<file path="config.mk">
export PLATFORM = asap7
export DESIGN_NAME = udp_multi_seq
export DESIGN_NICKNAME = d
export VERILOG_FILES = /design/src/rtl/udp_multi_seq_pkg.sv /design/src/rtl/udp_tick_gen.sv /design/src/rtl/udp_multi_seq.sv
export SDC_FILE = /design/constraint.sdc
export NUM_CORES = 1
export LEC_CHECK = 0
export BUFFER_PORTS_ARGS = -buffer_cell BUFx4_ASAP7_75t_R
export CORE_ASPECT_RATIO = 1.25
export CORE_MARGIN = 1.5
export CORE_UTILIZATION = 25
export CORNER = TC
export CTS_CLUSTER_DIAMETER = 5
export CTS_CLUSTER_SIZE = 30
export DETAILED_ROUTE_END_ITERATION = 8
export PLACE_DENSITY_LB_ADDON = 0.25
export SYNTH_ARGS = -nofsm -noshare
export SYNTH_HDL_FRONTEND = slang
export SYNTH_HIERARCHICAL = 1
export SYNTH_MINIMUM_KEEP_SIZE = 0
export SYNTH_SLANG_ARGS = --single-unit
</file>
<file path="constraint.sdc">
# times in ps, capacitances in fF
create_clock -name clk -period 719 [get_ports clk]
set_input_delay 0 -clock clk [delete_from_list [all_inputs] [get_ports clk]]
set_output_delay 0 -clock clk [all_outputs]
set_load 2 [all_outputs]
</file>
<file path="src/rtl/udp_multi_seq_pkg.sv">
// Shared definitions for the multi-channel UDP frame sequencer.
package udp_multi_seq_pkg;

  typedef enum logic [2:0] {
    ST_IDLE,
    ST_WAIT_TICK,
    ST_ACQ_START,
    ST_ACQ_WAIT,
    ST_PKT_START,
    ST_PKT_WAIT,
    ST_TX_START,
    ST_TX_WAIT
  } seq_state_e;

  localparam int DEF_PERIOD  = 50000000;
  localparam int DEF_TIMEOUT = 1000000;
  localparam int FRAME_CNT_W = 16;
  localparam int ERR_CNT_W   = 8;

  // Error counter saturates instead of wrapping so a stuck link stays visible.
  function automatic logic [ERR_CNT_W-1:0] sat_inc(input logic [ERR_CNT_W-1:0] v);
    return (&v) ? v : v + 1'b1;
  endfunction

endpackage

</file>
<file path="src/rtl/udp_tick_gen.sv">
// Frame tick generator: one-cycle tick every P_PERIOD clocks while enabled.
module udp_tick_gen #(
  parameter int P_PERIOD = 50000000
) (
  input  logic clk,
  input  logic a_rst_i,
  input  logic i_en,
  output logic o_tick
);
  localparam int CW = $clog2(P_PERIOD);

  logic [CW-1:0] cnt;

  // Count 0..P_PERIOD-1 while enabled; disabled holds the phase at zero.
  always_ff @(posedge clk or posedge a_rst_i) begin
    if (a_rst_i) begin
      cnt    <= '0;
      o_tick <= 1'b0;
    end else if (!i_en) begin
      cnt    <= '0;
      o_tick <= 1'b0;
    end else if (cnt == CW'(P_PERIOD - 1)) begin
      cnt    <= '0;
      o_tick <= 1'b1;
    end else begin
      cnt    <= cnt + 1'b1;
      o_tick <= 1'b0;
    end
  end
endmodule

</file>
<file path="src/rtl/udp_multi_seq.sv">
// Periodic frame sequencer: acquire enabled channels, build packet, transmit.
module udp_multi_seq
  import udp_multi_seq_pkg::*;
#(
  parameter int N_CH      = 4,
  parameter int P_PERIOD  = DEF_PERIOD,
  parameter int P_TIMEOUT = DEF_TIMEOUT,
  parameter int CHW       = (N_CH > 1) ? $clog2(N_CH) : 1
) (
  input  logic                   clk,
  input  logic                   a_rst_i,
  input  logic                   i_ready,
  input  logic [N_CH-1:0]        i_ch_en,
  output logic                   o_acq_start,
  output logic [CHW-1:0]         o_acq_ch,
  input  logic                   i_acq_end,
  output logic                   o_pkt_start,
  input  logic                   i_pkt_end,
  output logic                   o_tx_start,
  input  logic                   i_tx_end,
  output logic                   o_busy,
  output logic                   o_timeout,
  output logic                   o_overrun,
  output logic [FRAME_CNT_W-1:0] o_frame_cnt,
  output logic [ERR_CNT_W-1:0]   o_err_cnt
);
  localparam int TW = $clog2(P_TIMEOUT + 1);

  seq_state_e     state;
  logic [N_CH-1:0] mask;
  logic [TW-1:0]  phase_cnt;
  logic           tick;
  logic           first_ok, nxt_ok, expired;
  logic [CHW-1:0] first_ch, nxt_ch;

  udp_tick_gen #(.P_PERIOD(P_PERIOD)) u_tick (
    .clk     (clk),
    .a_rst_i (a_rst_i),
    .i_en    (i_ready),
    .o_tick  (tick)
  );

  // Lowest enabled channel of the incoming mask, and next one above the current channel.
  always_comb begin
    first_ok = 1'b0;
    first_ch = '0;
    nxt_ok   = 1'b0;
    nxt_ch   = '0;
    for (int i = N_CH - 1; i >= 0; i--) begin
      if (i_ch_en[i]) begin
        first_ok = 1'b1;
        first_ch = CHW'(i);
      end
      if (mask[i] && (i > int'(o_acq_ch))) begin
        nxt_ok = 1'b1;
        nxt_ch = CHW'(i);
      end
    end
  end

  // The START cycle counts as the first clock of a phase.
  assign expired = (phase_cnt >= TW'(P_TIMEOUT - 1));

  // Sequencer FSM with registered pulses and counters.
  always_ff @(posedge clk or posedge a_rst_i) begin
    if (a_rst_i) begin
      state       <= ST_IDLE;
      mask        <= '0;
      phase_cnt   <= '0;
      o_acq_start <= 1'b0;
      o_acq_ch    <= '0;
      o_pkt_start <= 1'b0;
      o_tx_start  <= 1'b0;
      o_busy      <= 1'b0;
      o_timeout   <= 1'b0;
      o_overrun   <= 1'b0;
      o_frame_cnt <= '0;
      o_err_cnt   <= '0;
    end else begin
      o_acq_start <= 1'b0;
      o_pkt_start <= 1'b0;
      o_tx_start  <= 1'b0;
      o_timeout   <= 1'b0;
      o_overrun   <= 1'b0;
      if (!i_ready) begin
        state    <= ST_IDLE;
        mask     <= '0;
        o_acq_ch <= '0;
        o_busy   <= 1'b0;
      end else begin
        // A tick during a frame is dropped; the frame carries on.
        if (tick && state != ST_IDLE && state != ST_WAIT_TICK) o_overrun <= 1'b1;
        case (state)
          ST_IDLE: state <= ST_WAIT_TICK;
          ST_WAIT_TICK: if (tick) begin
            mask <= i_ch_en;
            if (first_ok) begin
              o_acq_ch    <= first_ch;
              o_acq_start <= 1'b1;
              o_busy      <= 1'b1;
              phase_cnt   <= '0;
              state       <= ST_ACQ_START;
            end
          end
          ST_ACQ_START, ST_PKT_START, ST_TX_START: begin
            phase_cnt <= phase_cnt + 1'b1;
            state     <= seq_state_e'(state + 3'd1);
          end
          ST_ACQ_WAIT: begin
            if (i_acq_end) begin
              phase_cnt <= '0;
              if (nxt_ok) begin
                o_acq_ch    <= nxt_ch;
                o_acq_start <= 1'b1;
                state       <= ST_ACQ_START;
              end else begin
                o_pkt_start <= 1'b1;
                state       <= ST_PKT_START;
              end
            end else if (expired) begin
              o_timeout <= 1'b1;
              o_err_cnt <= sat_inc(o_err_cnt);
              o_busy    <= 1'b0;
              state     <= ST_WAIT_TICK;
            end else phase_cnt <= phase_cnt + 1'b1;
          end
          ST_PKT_WAIT: begin
            if (i_pkt_end) begin
              phase_cnt  <= '0;
              o_tx_start <= 1'b1;
              state      <= ST_TX_START;
            end else if (expired) begin
              o_timeout <= 1'b1;
              o_err_cnt <= sat_inc(o_err_cnt);
              o_busy    <= 1'b0;
              state     <= ST_WAIT_TICK;
            end else phase_cnt <= phase_cnt + 1'b1;
          end
          ST_TX_WAIT: begin
            if (i_tx_end) begin
              o_frame_cnt <= o_frame_cnt + 1'b1;
              o_busy      <= 1'b0;
              state       <= ST_WAIT_TICK;
            end else if (expired) begin
              o_timeout <= 1'b1;
              o_err_cnt <= sat_inc(o_err_cnt);
              o_busy    <= 1'b0;
              state     <= ST_WAIT_TICK;
            end else phase_cnt <= phase_cnt + 1'b1;
          end
          default: state <= ST_IDLE;
        endcase
      end
    end
  end
endmodule
</file>
==> results of run 1 <==
state kept, by name, indices dropped and copies added (netlist names):
register       count
u_tick/cnt        26
phase_cnt         20
o_frame_cnt       16
o_err_cnt          8
mask               3
state              3
o_acq_ch           2
o_acq_start        1
o_busy             1
o_overrun          1
o_pkt_start        1
o_timeout          1
o_tx_start         1
u_tick/o_tick      1
timing repair:
item | in CTS | in global routing
hold buffers | 19 | 0
endpoints found under the hold margin | 101 | 0
setup buffers | 0 | 0
Yosys cell counts (13+ instances only):
cell type and count:
AO21x1 20, DFFASRHQNx1 85, AND3x1 28, OR3x1 30
AND2x2 23, NOR2x1 21, OR2x2 18, OAI21x1 23
INVx1 65, XNOR2x2 13, NAND2x1 29, OR4x1 25
OA21x2 16, OA211x2 14
metal layers:
layer / wire, um / vias to the layer above / share of wire
M1: - / 1877 / -
M2: 561 / 2783 / 0.40
M3: 734 / 189 / 0.52
M4: 78 / 28 / 0.056
M5: 30 / 0 / 0.021
M6: 0 / 0 / 0
M7: 0 / - / 0
worst min-delay path: cells and delay by family:
kind	cells	cell delay [ps]
simple gates	1	15
buf+inv	4	79
metrics by stage:
stage / hold slack [ps] / cells / cell area [sq um] / utilization / power [uW]
after floorplan: 1.63 / 567 / 72.9 / - / 138
after global placement: 34.8 / 731 / 80.0 / 0.293 / 146
after detailed placement: 34.3 / 731 / 80.0 / 0.293 / 146
after CTS: 3.71 / 766 / 83.6 / 0.307 / 238
after global routing: 2.37 / 766 / 83.6 / 0.307 / 245
final: 7.60 / 766 / 83.6 / 0.307 / 235
final timing paths:
path	slack, ps	to	cells after the start
min in group asynchronous	11	phase_cnt[19]$_DFFE_PP0P_	4
max in group asynchronous	662	u_tick/cnt[0]$_DFF_PP0_	3
worst max-delay path	319	o_frame_cnt[15]$_DFFE_PP0P_	6
worst max register to register	319	o_frame_cnt[15]$_DFFE_PP0P_	6
worst min-delay path	8	o_pkt_start$_DFF_PP0_	5
worst min register to register	61	o_err_cnt[7]$_DFFE_PP0P_	1
power by group through the flow:
stage / logic [uW] / registers (uW) / clock network (uW)
floorplan: 32.6 / 105 / 0
detailed placement: 38.0 / 108 / 0
global route: 41.9 / 106 / 97.0
finish: 39.5 / 105 / 90.2
global placement: 37.8 / 108 / 0
CTS: 39.7 / 105 / 92.5
cell type report:
class	instances	area [sq um]	area share
Timing Repair Buffer	61	5.66	0.0677
Sequential cell	85	32.2	0.385
Clock buffer	11	1.33	0.0159
Multi-Input combinational cell	318	33.0	0.394
Tie cell	85	3.72	0.0445
Clock inverter	5	0.875	0.0105
Tap cell	136	3.97	0.0474
Inverter	65	2.86	0.0342
logic make-up (layout without fill, tap and decap cells):
family | count (synthesis) | in the layout | synth area share
buffers and inverters | 79 | 142 | 0.0573
AND/OR/NAND/NOR | 201 | 201 | 0.269
other | 2 | 85 | 0.00126
AO/OA/AOI/OAI | 98 | 98 | 0.162
XOR/XNOR | 19 | 19 | 0.0446
flip-flops | 85 | 85 | 0.465
==> results.txt, run 1 <==
TritonCTS built the clock tree. Data on the critical path is required at its endpoint by 766 ps. In this run the number of H-tree levels came out at 3. Synthesis produced a netlist whose cell count is 484. In the post-synthesis netlist, the biggest area contributors are DFFASRHQNx1 (47%), INVx1 (4.1%), OAI21x1 (3.9%), OR3x1 (3.8%), OR4x1 (3.7%). Input and output buffers added on the ports amount to 41. Setup repair after global routing left no endpoint under its margin. The post-detailed-placement half-perimeter wirelength came out at 1010 um.

The detailed-route wire length is 1410 um, and the data arrival time of the critical path is 447 ps. The master cell of the clock root buffer is BUFx4. Core region area: 273 sq um. The worst hold path belongs to the class input port to register. The worst setup path is captured at a register. The number of global-route vias before repair was 4634.

The run finished with clean final reports. Clock share of power: 0.384. The max-slew headroom at the worst pin came out at 0.286.

Counting stages on the worst path, the most repeated cell is OR5x1. The die is 17.9 um wide. The part of the power in registers came out at 0.448.

The post-CTS resize count is 0, and the final antenna diode count is 0. Subtracting the final worst setup slack from the clock period gives 400 ps. The tools report the total leakage power as 0.0597 uW. Internal power comes to 151 uW. Slew at the pin with the worst max-slew slack: 229 ps. For this run, the top clock speed supported by timing is 2500 MHz. The routability congestion estimate from global placement is 0.510, and the count of distinct cell types in the synthesized netlist is 35. After detailed routing, the average wire length per cell comes to 1.83 um. The buffer levels on the longest clock path was 2; the clock latency on the worst-skew pair was 67 ps. Summing every instance area after synthesis gives 69.3 sq um. The remaining design rule violation count came out at 0. 42 I/O pins were placed.

Fill cells in the final layout number 1273. For the portion of total power attributed to combinational logic, the log shows 0.168. The synthesized design spends more area on one cell type than any other, namely DFFASRHQNx1.

The startpoint identified for the worst hold timing path is i_acq_end. The proportion of netlist area held by the largest area contributor was 0.465. Iteration-0 DRC count of the detailed router: 65.

The flip-flop cell with the highest count after synthesis was DFFASRHQNx1. The fraction of registers with async set/reset is 1.00, and the pin count of the biggest net entering global routing is 59. The global router's overall resource usage is 0.0450, and the area added between synthesis and finish is 20.7%. Clock tree synthesis inserted a total of 9 buffers. The floorplan has 68 rows. Setup violations remaining at the end of the flow were counted as 0. Clock skew on the completed layout was measured at 5.35 ps.

The wire length of the first global-routing pass came out at 2290 um. In the final timing run, aggregate negative setup slack is 0 ps. In the layout the commonest cells are DFFASRHQNx1 (85), TIEHIx1 (85), INVx1 (64). M3 layer usage reported by global route: 0.0957.

The die boundary height was 21.6 um. The final max-slew violation count came out at 0. The startpoint of the most critical register-to-register path was state[2]$_DFFE_PP0P_. For the number of maximum-capacitance constraint violations, the log shows 0. The critical path goes through OR2x2 -> OR5x1 -> OR3x1 -> OR5x1 -> OR4x1 -> XNOR2x1. The pre-antenna-repair detailed-routing pass consisted of 2 iterations. The cell family contributing the most delay on the critical path is simple AND/OR/NAND/NOR gates. The worst supply voltage drop on vdd came out at 826 uV. The logs give 84.3 uW for the power dissipated by switching net loads and 33 for the number of warnings printed during yosys synthesis.

The switching power as a share of total power was 0.358. The tools report the global route total overflow as 0. The number of buffers and inverters on the critical path is 0. For the routing usage on M2, the log shows 0.0980.

The final count of hold timing violations is 0. After clock tree synthesis, the clock-pin slew on the worst setup and hold paths is 31 ps. The final cycle utilization of the critical path came out at 0.556. Total number of clock tree sinks: 85.

In this run the most used layer during global routing was M2. For this design, the slowest cell found on the critical path is DFFASRHQNx1. The area of the die was 386 sq um; the final worst slack was 319 ps. For the sequential-to-total area share from yosys stat, the log shows 0.465.

The layout cell share with drive strength beyond 1 was 0.270; the number of nets with antenna violations after detailed routing was 0. In this run the worst setup path begins at state[2]$_DFFE_PP0P_. The maximum single-stage delay on the critical path is 99 ps, and the net count of the finished layout is 635. The startpoint kind of the worst setup timing path is a register.

Of all nets on the critical path, the largest fanout is 12. The initial core utilization is 0.254, and the M4 track utilization from global routing is 0.00984. After synthesis the netlist holds a flip-flop and latch count of 85. Averaged over all synthesized cells, the footprint is 0.143 sq um. The tools report the worst slack at placement as 322 ps.

The critical path is of the register to register type. Dividing total power by cell area gives a power density of 2810 nW/um^2. Using the TritonRoute via totals, the vias-per-cell ratio works out to 6.37. Summing over every cut layer, the via total after detailed routing is 4877.
(Power assumes the default switching activity.)
==> run 2: changes to the inputs <==
- ABC_AREA: not set -> 1
- clock period: 719 -> 335 ps (I/O delays scaled with it)
==> run 2 against run 1 <==
Compared with the run above: total power increased by 110%; largest power group unchanged; critical endpoint is now phase_cnt[14]$_DFFE_PP0P_; sequential cell count is the same; via count is 10% higher; utilization is 0.23 points higher.
==> results.txt, run 2 <==
The dominant cell by count in the synthesized netlist is NOR2x1 (was DFFASRHQNx1). The count of non-filler cells in the finished layout is 925 (was 766). Mean cell area of the mapped netlist: 0.135 sq um (was 0.143 sq um). For the required time of the critical path, the log shows 384 ps (was 766 ps). The detailed-route wire length was 1600 um (was 1410 um); the clock latency on the worst-skew pair was 68 ps (was 67 ps). The number of primary I/O pins is 42 (unchanged), and the number of global-route vias before repair is 5197 (was 4634).

The max-slew headroom at the worst pin was 0.252 (was 0.286). Total of endpoints with negative setup slack in the final report: 0 (unchanged). The worst min-delay path category was input port to register (unchanged).

Destination of the worst register-to-register timing path: phase_cnt[14]$_DFFE_PP0P_ (was o_frame_cnt[15]$_DFFE_PP0P_). The number of vias in the routed layout was 5375 (was 4877); the fraction of registers with async set/reset was 1.00 (unchanged). The main combinational cell family by area after synthesis was simple AND/OR/NAND/NOR gates (unchanged). For the M3 wire length, the log shows 847 um (was 734 um). The number of detailed-route iterations in the first pass was 4 (was 2).

The total leakage power came out at 0.0760 uW (was 0.0597 uW). The logs give 0 (unchanged) for the number of maximum-capacitance constraint violations and 1589 (was 1273) for the fill cell instance count of the final layout. The run gives 85 (unchanged) as the total number of clock tree sinks.

Beginning of the worst hold path: i_ch_en[0] (was i_acq_end). The slew at the pin with the worst max-slew slack was 239 ps (was 229 ps); the critical-path maximum fanout was 7 (was 12). The cell count after synthesis was 598 (was 484). The classification of the worst setup path was register to register (unchanged). The power density over the cells came out at 5060 nW/um^2 (was 2810 nW/um^2). The die width is 19.1 um (was 17.9 um). Cell types with the largest area share after synthesis: DFFASRHQNx1 (40%), NOR2x1 (9.6%), NAND2x1 (8.8%), OAI21x1 (4.9%), INVx1 (4.8%) (was DFFASRHQNx1 (47%), INVx1 (4.1%), OAI21x1 (3.9%), OR3x1 (3.8%), OR4x1 (3.7%)). The library cell used most frequently in the layout, excluding fill and tap cells, is NOR2x1. The number of flip-flops under the largest register name was 26 (unchanged). The tools report the nature of the critical path endpoint as a register (unchanged).

For the number of warnings printed during yosys synthesis, the log shows 33 (unchanged). The startpoint of the most critical register-to-register path was phase_cnt[8]$_DFFE_PP0P_ (was state[2]$_DFFE_PP0P_). Layout cell share with drive strength beyond 1: 0.277 (was 0.270). The register with the highest flop count is u_tick/cnt (unchanged). The post-layout total power is 494 uW (was 235 uW).

The flip-flop cell with the highest count after synthesis was DFFASRHQNx1 (unchanged). Most frequent cells after synthesis: NOR2x1 (89), INVx1 (88), DFFASRHQNx1 (85) (was DFFASRHQNx1 (85), INVx1 (65), OR3x1 (30)). For the area of the die, the log shows 441 sq um (was 386 sq um). The tools report the hold-critical path endpoint as o_acq_ch[0]$_DFFE_PP0P_ (was o_pkt_start$_DFF_PP0_).

Setup repair after global routing left no endpoint under its margin. Global route total overflow: 0 (unchanged). The net count of the finished layout came out at 784 (was 635). The tools report the number of nets with antenna violations after detailed routing as 0 (unchanged). The run gives 14 ps (was 319 ps) as the minimum setup slack among reg-to-reg paths.

The run gives 0.256 (was 0.254) as the initial core utilization. The run gives 73 (was 68) as the row count. Most used cells in the layout excluding fill and tap cells: NOR2x1 (89), INVx1 (87), DFFASRHQNx1 (85), TIEHIx1 (85), NAND2x1 (81) (was DFFASRHQNx1 (85), TIEHIx1 (85), INVx1 (64)). Total M4 wirelength after detailed routing: 63 um (was 78 um). The tools report the post-detailed-placement half-perimeter wirelength as 1250 um (was 1010 um).

Buffer levels on the longest clock path: 2 (unchanged). The fraction of synthesized cell area in xor and xnor cells came out at 0.0477 (was 0.0446). For the routability congestion estimate from global placement, the log shows 0.549 (was 0.510). Top Registers: u_tick/cnt: 26 flops, phase_cnt: 20 flops, o_frame_cnt: 16 flops (unchanged). The final standard cell utilization of the core came out at 0.309 (was 0.307).

The number of H-tree levels came out at 3 (unchanged). Area added between synthesis and finish: 20.9% (was 20.7%). The sequential-to-total area share from yosys stat is 0.399 (was 0.465), and the share of synthesized cell area in and, or, nand and nor gates is 0.339 (was 0.269).

For the worst supply voltage drop on vdd, the log shows 1290 uV (was 826 uV). The flow ran to the end, and the final reports show no timing, DRC or antenna violations. For the global router's overall resource usage, the log shows 0.0457 (was 0.0450). The tools report the wire length of the first global-routing pass as 2590 um (was 2290 um). The register clock-pin slew on the reported worst setup and hold paths was 27 ps (was 31 ps).

The worst-case hold slack is 7.96 ps (was 7.60 ps). The final antenna diode count is 0 (unchanged). The logs give 3110 MHz (was 2500 MHz) for the timing-limited maximum frequency and 0 (unchanged) for the final max-slew violation count. The logs give 878 (was 731) for the number of cells in the design after placement and 645 um (was 561 um) for the wire length on M2. The count of distinct cell types in the synthesized netlist was 36 (was 35). The cell type with the largest total area after synthesis was DFFASRHQNx1 (unchanged). For the final-layout setup total negative slack, the log shows 0 ps (unchanged). The number of cells traversed by the worst hold path came out at 7 (was 5). Number of buffers created by CTS: 9 (unchanged). The remaining design rule violation count is 0 (unchanged). The summed instance area of the synthesized netlist was 80.8 sq um (was 69.3 sq um). The number of cells traversed by the worst register-to-register path was 9 (was 6); the final setup skew was 5.37 ps (was 5.35 ps). Core region area: 316 sq um (was 273 sq um). The flip-flop and latch count after synthesis was 85 (unchanged); the final cycle utilization of the critical path was 0.959 (was 0.556). Startpoint kind of the worst setup timing path: a register (unchanged).

The pin count of the biggest net entering global routing was 33 (was 59); the fraction of the mapped netlist area in compound gates was 0.144 (was 0.162). The tools report the final count of hold timing violations as 0 (unchanged). The average detailed-routed wire length per instance was 1.73 um (was 1.83 um). The routed via count divided by cell count works out to 5.81 (was 6.37). The master cell of the clock root buffer was BUFx4 (unchanged). The data arrival time of the critical path was 370 ps (was 447 ps); the minimum clock period after layout was 321 ps (was 400 ps). Die boundary height: 23.1 um (was 21.6 um).

The proportion of netlist area held by the largest area contributor is 0.399 (was 0.465), and the iteration-0 DRC count of the detailed router is 59 (was 65). Post-CTS resize count: 0 (unchanged). The number of port buffers is 41 (unchanged), and the adder-cell share of the synthesized area is 0 (unchanged). TritonCTS built the clock tree.
## run 2: cell types whose count changed after synthesis, moves of 17 or more
cell | before | now
INVx1 | 65 | 88
OR3x1 | 30 | 3
NAND2x1 | 29 | 81
XOR2x2 | 3 | 21
OR4x1 | 25 | 4
AOI21x1 | 8 | 25
NOR2x1 | 21 | 89
## run 2: worst max-delay path by stage
stage | depth (start not counted) | slack [ps] | endpoint | start
global placement | 9 | 4 | phase_cnt[14]$_DFFE_PP0P_ | phase_cnt[8]$_DFFE_PP0P_
detailed placement | 9 | 5 | phase_cnt[12]$_DFFE_PP0P_ | phase_cnt[8]$_DFFE_PP0P_
CTS | 9 | 3 | phase_cnt[14]$_DFFE_PP0P_ | phase_cnt[8]$_DFFE_PP0P_
finish | 9 | 14 | phase_cnt[14]$_DFFE_PP0P_ | phase_cnt[8]$_DFFE_PP0P_
floorplan | 10 | 16 | phase_cnt[19]$_DFFE_PP0P_ | state[2]$_DFFE_PP0P_
global route | 9 | 3 | phase_cnt[12]$_DFFE_PP0P_ | phase_cnt[8]$_DFFE_PP0P_
## run 2: report_power, final
group	total [uW]	internal, uW	switching [uW]
clock	194	80.3	113
sequential	201	193	7.83
combinational	99.4	38.7	60.6
total	494	312	182
## run 2: through the flow
stage                     area [sq um]  setup WS [ps]
after floorplan                   84.4           16.3
after global placement            93.6           3.54
final                             97.7           13.9
after detailed placement          93.6           5.18
after CTS                         97.0           2.53
after global routing              97.7           2.62
## run 2: cell type report
cell class	instances	area (sq um)	area share
inverter	99	4.55	0.0466
clock buffer	12	1.37	0.0140
clock inverter	4	0.365	0.00373
sequential	85	32.2	0.330
multi-input combinational	402	42.8	0.438
tap	146	4.26	0.0436
timing repair buffer	92	8.37	0.0857
tie	85	3.72	0.0381
## run 2: cells by family after synthesis
| family | Yosys count |
|---|---|
| flip-flops | 85 |
| buffers and inverters | 109 |
| XOR/XNOR | 24 |
| AO/OA/AOI/OAI | 105 |
| AND/OR/NAND/NOR | 273 |
| other | 2 |
## run 2: critical path, cell delays in order, from the launching register on
cell	delay, ps
DFFASRHQNx1	78
INVx3	27
AOI211x1	19
OAI21x1	33
OAI21x1	39
NAND2x2	28
NAND2x2	24
INVx1	24
NAND3x1	13
AOI21x1	13
## run 2: what timing repair did
action / in CTS / in global routing
hold endpoints to repair: 57 / 0
endpoints found under the setup margin: 0 / 6
setup buffers: 0 / 8
hold buffers: 23 / 0
## run 2: metal layers
metal  part of all wire  vias to the layer above  GRT usage
M7                    0                        -          0
M6                    0                        0          0
M5                0.027                        0     0.0130
M4                0.039                       46     0.0122
M3                 0.53                      141     0.0992
M2                 0.40                     3057     0.0964
M1                    -                     2131          -
==> run 3: changes to the inputs <==
- CORE_ASPECT_RATIO: 1.25 -> 0.8
==> run 3 against run 2 <==
Compared with the run above: non-clock buffer count grew 9; worst setup slack worse by 0.37 ps; clock power fell by 6%; critical path depth up 2; combinational power about the same; critical path type unchanged.
==> results.txt, run 3 (synthesized netlist as in run 2, its figures left out) <==
The logs give 66 (was 59) for the iteration-0 DRC count of the detailed router and 715 um (was 847 um) for the M3 wire length. The die width works out to 23.1 um (was 19.1 um). Register area: 32.2 sq um (unchanged). Area used by multi-input combinational logic: 42.9 sq um (was 42.8 sq um). The number of port buffers works out to 41 (unchanged).

The master cell of the clock root buffer is BUFx4 (unchanged). The startpoint kind of the worst setup timing path was a register (unchanged). The worst supply voltage drop on vdd is 2290 uV (was 1290 uV). The run gives 4936 (was 5197) as the number of global-route vias before repair. The top cell family by delay on the critical path is simple AND/OR/NAND/NOR gates (was compound AO/OA/AOI/OAI gates). Post-detailed-placement half-perimeter wirelength: 1250 um (about the same). The average detailed-routed wire length per instance works out to 1.74 um (was 1.73 um). For the net count of the finished layout, the log shows 793 (was 784). The buffer levels on the longest clock path came out at 2 (unchanged).

The layout cell share with drive strength beyond 1 was 0.286 (was 0.277); the count of buffer and inverter cells on the critical path was 4 (was 2). For the initial core utilization, the log shows 0.253 (was 0.256). The critical-path maximum fanout came out at 7 (unchanged). Die boundary height: 19.1 um (was 23.1 um). The final worst slack came out at 13.5 ps (was 13.9 ps).

Global route total overflow: 0 (unchanged). The slew at the pin with the worst max-slew slack is 236 ps (was 239 ps). The cell with the largest stage delay on the worst path is DFFASRHQNx1 (unchanged). The total leakage power was 0.0779 uW (was 0.0760 uW). Power density over the cells: 4970 nW/um^2 (was 5060 nW/um^2). The wire length on M2 is 746 um (was 645 um), and the core region area is 319 sq um (was 316 sq um). TritonCTS built the clock tree.

The final setup skew is 5.94 ps (was 5.37 ps). Top Registers: u_tick/cnt: 26 flops, phase_cnt: 20 flops, o_frame_cnt: 16 flops (unchanged). The logs give 0 (unchanged) for the number of maximum-capacitance constraint violations and 0 (unchanged) for the remaining design rule violation count. The number of nets with antenna violations after detailed routing is 0 (unchanged), and the minimum clock period after layout is 321 ps (about the same). The portion of total power attributed to combinational logic is 0.210 (was 0.201).

The flow ran to the end, and the final reports show no timing, DRC or antenna violations. The worst-case hold slack was 8.00 ps (was 7.96 ps). For the pin count of the biggest net entering global routing, the log shows 30 (was 33). The tools report the clock latency on the worst-skew pair as 69 ps (was 68 ps).

The run gives 42 (unchanged) as the number of primary I/O pins. Worst min-delay path category: input port to register (unchanged). The run gives 0 (unchanged) as the final antenna diode count. The run gives 0.413 (was 0.407) as the part of the power in registers. The run gives 3 (unchanged) as the number of H-tree levels.

The run gives 59 (was 73) as the row count. The tools report the max-slew headroom at the worst pin as 0.263 (was 0.252). Most used cells in the layout excluding fill and tap cells: NOR2x1 (89), INVx1 (87), DFFASRHQNx1 (85), TIEHIx1 (85), NAND2x1 (81) (unchanged). The register with the highest flop count was u_tick/cnt (unchanged). The logs give 5313 (was 5375) for the number of vias in the routed layout and 295 uW (was 312 uW) for the internal power. The run gives 373 ps (was 370 ps) as the data arrival time of the critical path.

The timing-limited maximum frequency was 3110 MHz (about the same); the maximum single-stage delay on the critical path was 73 ps (was 78 ps). The logs give 0 (unchanged) for the total of endpoints with negative setup slack in the final report and 17.0 ps (was 5.18 ps) for the worst slack at placement. The tools report the wire length of the first global-routing pass as 2520 um (was 2590 um).

The routed via count divided by cell count came out at 5.86 (was 5.81). The run gives 1560 (was 1589) as the fill cell instance count of the final layout. The number of buffers created by CTS is 9 (unchanged).

For the final-layout setup total negative slack, the log shows 0 ps (unchanged). The cell type with the highest occurrence count on the critical path was NAND2x2. The logs give 191 uW (was 182 uW) for the power dissipated by switching net loads and 1580 um (was 1600 um) for the detailed-route wire length. The register clock-pin slew on the reported worst setup and hold paths works out to 32 ps (was 27 ps).

Final max-slew violation count: 0 (unchanged). The routability congestion estimate from global placement was 0.564 (was 0.549); the final standard cell utilization of the core was 0.307 (was 0.309). The final count of hold timing violations came out at 0 (unchanged). The final cycle utilization of the critical path works out to 0.960 (was 0.959).

Setup repair after global routing left no endpoint under its margin. The number of detailed-route iterations in the first pass is 3 (was 4). The commonest non-fill, non-tap cell in the layout is NOR2x1 (unchanged). For the clock share of power, the log shows 0.377 (was 0.392).

The switching power as a share of total power is 0.393 (was 0.368), and the required time of the critical path is 386 ps (was 384 ps). The area of the die was 441 sq um (unchanged); the total M4 wirelength after detailed routing was 79 um (was 63 um). Ordered cell list for the critical path: BUFx3 -> NOR2x2 -> AND3x4 -> INVx2 -> NAND2x2 -> NOR2x2 -> BUFx3 -> NAND2x2 -> INVx3 -> NAND2x2 -> AND3x2 (was INVx3 -> AOI211x1 -> OAI21x1 -> OAI21x1 -> NAND2x2 -> NAND2x2 -> INVx1 -> NAND3x1 -> AOI21x1). The global router's overall resource usage was 0.0447 (was 0.0457); the area added between synthesis and finish was 21.2% (was 20.9%). The nature of the critical path endpoint was a register (unchanged).

The number of flip-flops under the largest register name was 26 (unchanged). The total number of clock tree sinks was 85 (unchanged). Classification of the worst setup path: register to register (unchanged).
run 3: timing repair:
action | in CTS | in global routing
setup buffers | 0 | 6
setup endpoints to repair | 0 | 9
gates resized for setup | 0 | 1
hold buffers | 24 | 0
endpoints found under the hold margin | 74 | 0
run 3: final cells by class:
class | instances | share of cell area
Sequential cell | 85 | 0.329
Clock buffer | 9 | 0.00939
Inverter | 99 | 0.0465
Multi-Input combinational cell | 402 | 0.438
Tie cell | 85 | 0.0380
Timing Repair Buffer | 101 | 0.0940
Tap cell | 118 | 0.0352
Clock inverter | 7 | 0.00954
run 3: path summary, 6_finish.rpt:
path                                           from                   endpoint  slack [ps]  cells after the start
max                            state[2]$_DFFE_PP0P_  phase_cnt[16]$_DFFE_PP0P_          14                     11
min                                       i_pkt_end       o_tx_start$_DFF_PP0_           8                      5
max reg2reg                    state[2]$_DFFE_PP0P_  phase_cnt[16]$_DFFE_PP0P_          14                     11
min reg2reg                o_err_cnt[5]$_DFFE_PP0P_   o_err_cnt[5]$_DFFE_PP0P_          56                      1
max in group asynchronous                   a_rst_i   o_err_cnt[1]$_DFFE_PP0P_         235                      6
min in group asynchronous                   a_rst_i   phase_cnt[5]$_DFFE_PP0P_          13                      5
run 3: tightest hold or removal path, delay by kind of cell:
kind,cells,cell delay [ps]
buf+inv,3,51
simple gates,2,39
run 3: metrics by stage:
stage	instances	cell area, sq um	power [uW]
final	906	97.9	487
after global routing	906	97.9	509
after CTS	900	97.3	491
after detailed placement	860	93.7	303
after global placement	860	93.7	304
after floorplan	681	84.4	279
run 3: layer usage:
layer | vias up | track usage | part of all wire
M7 | - | 0 | 0
M6 | 0 | 0 | 0
M5 | 0 | 0.0112 | 0.025
M4 | 35 | 0.0135 | 0.050
M3 | 146 | 0.0814 | 0.45
M2 | 2983 | 0.113 | 0.47
M1 | 2149 | - | -
run 3: power by group through the flow:
| stage | clock (uW) | sequential (uW) | combinational [uW] |
|---|---|---|---|
| floorplan | 0 | 209 | 70.1 |
| global placement | 0 | 208 | 96.0 |
| detailed placement | 0 | 208 | 95.3 |
| CTS | 191 | 201 | 99.4 |
| global route | 200 | 202 | 108 |
| finish | 183 | 201 | 102 |
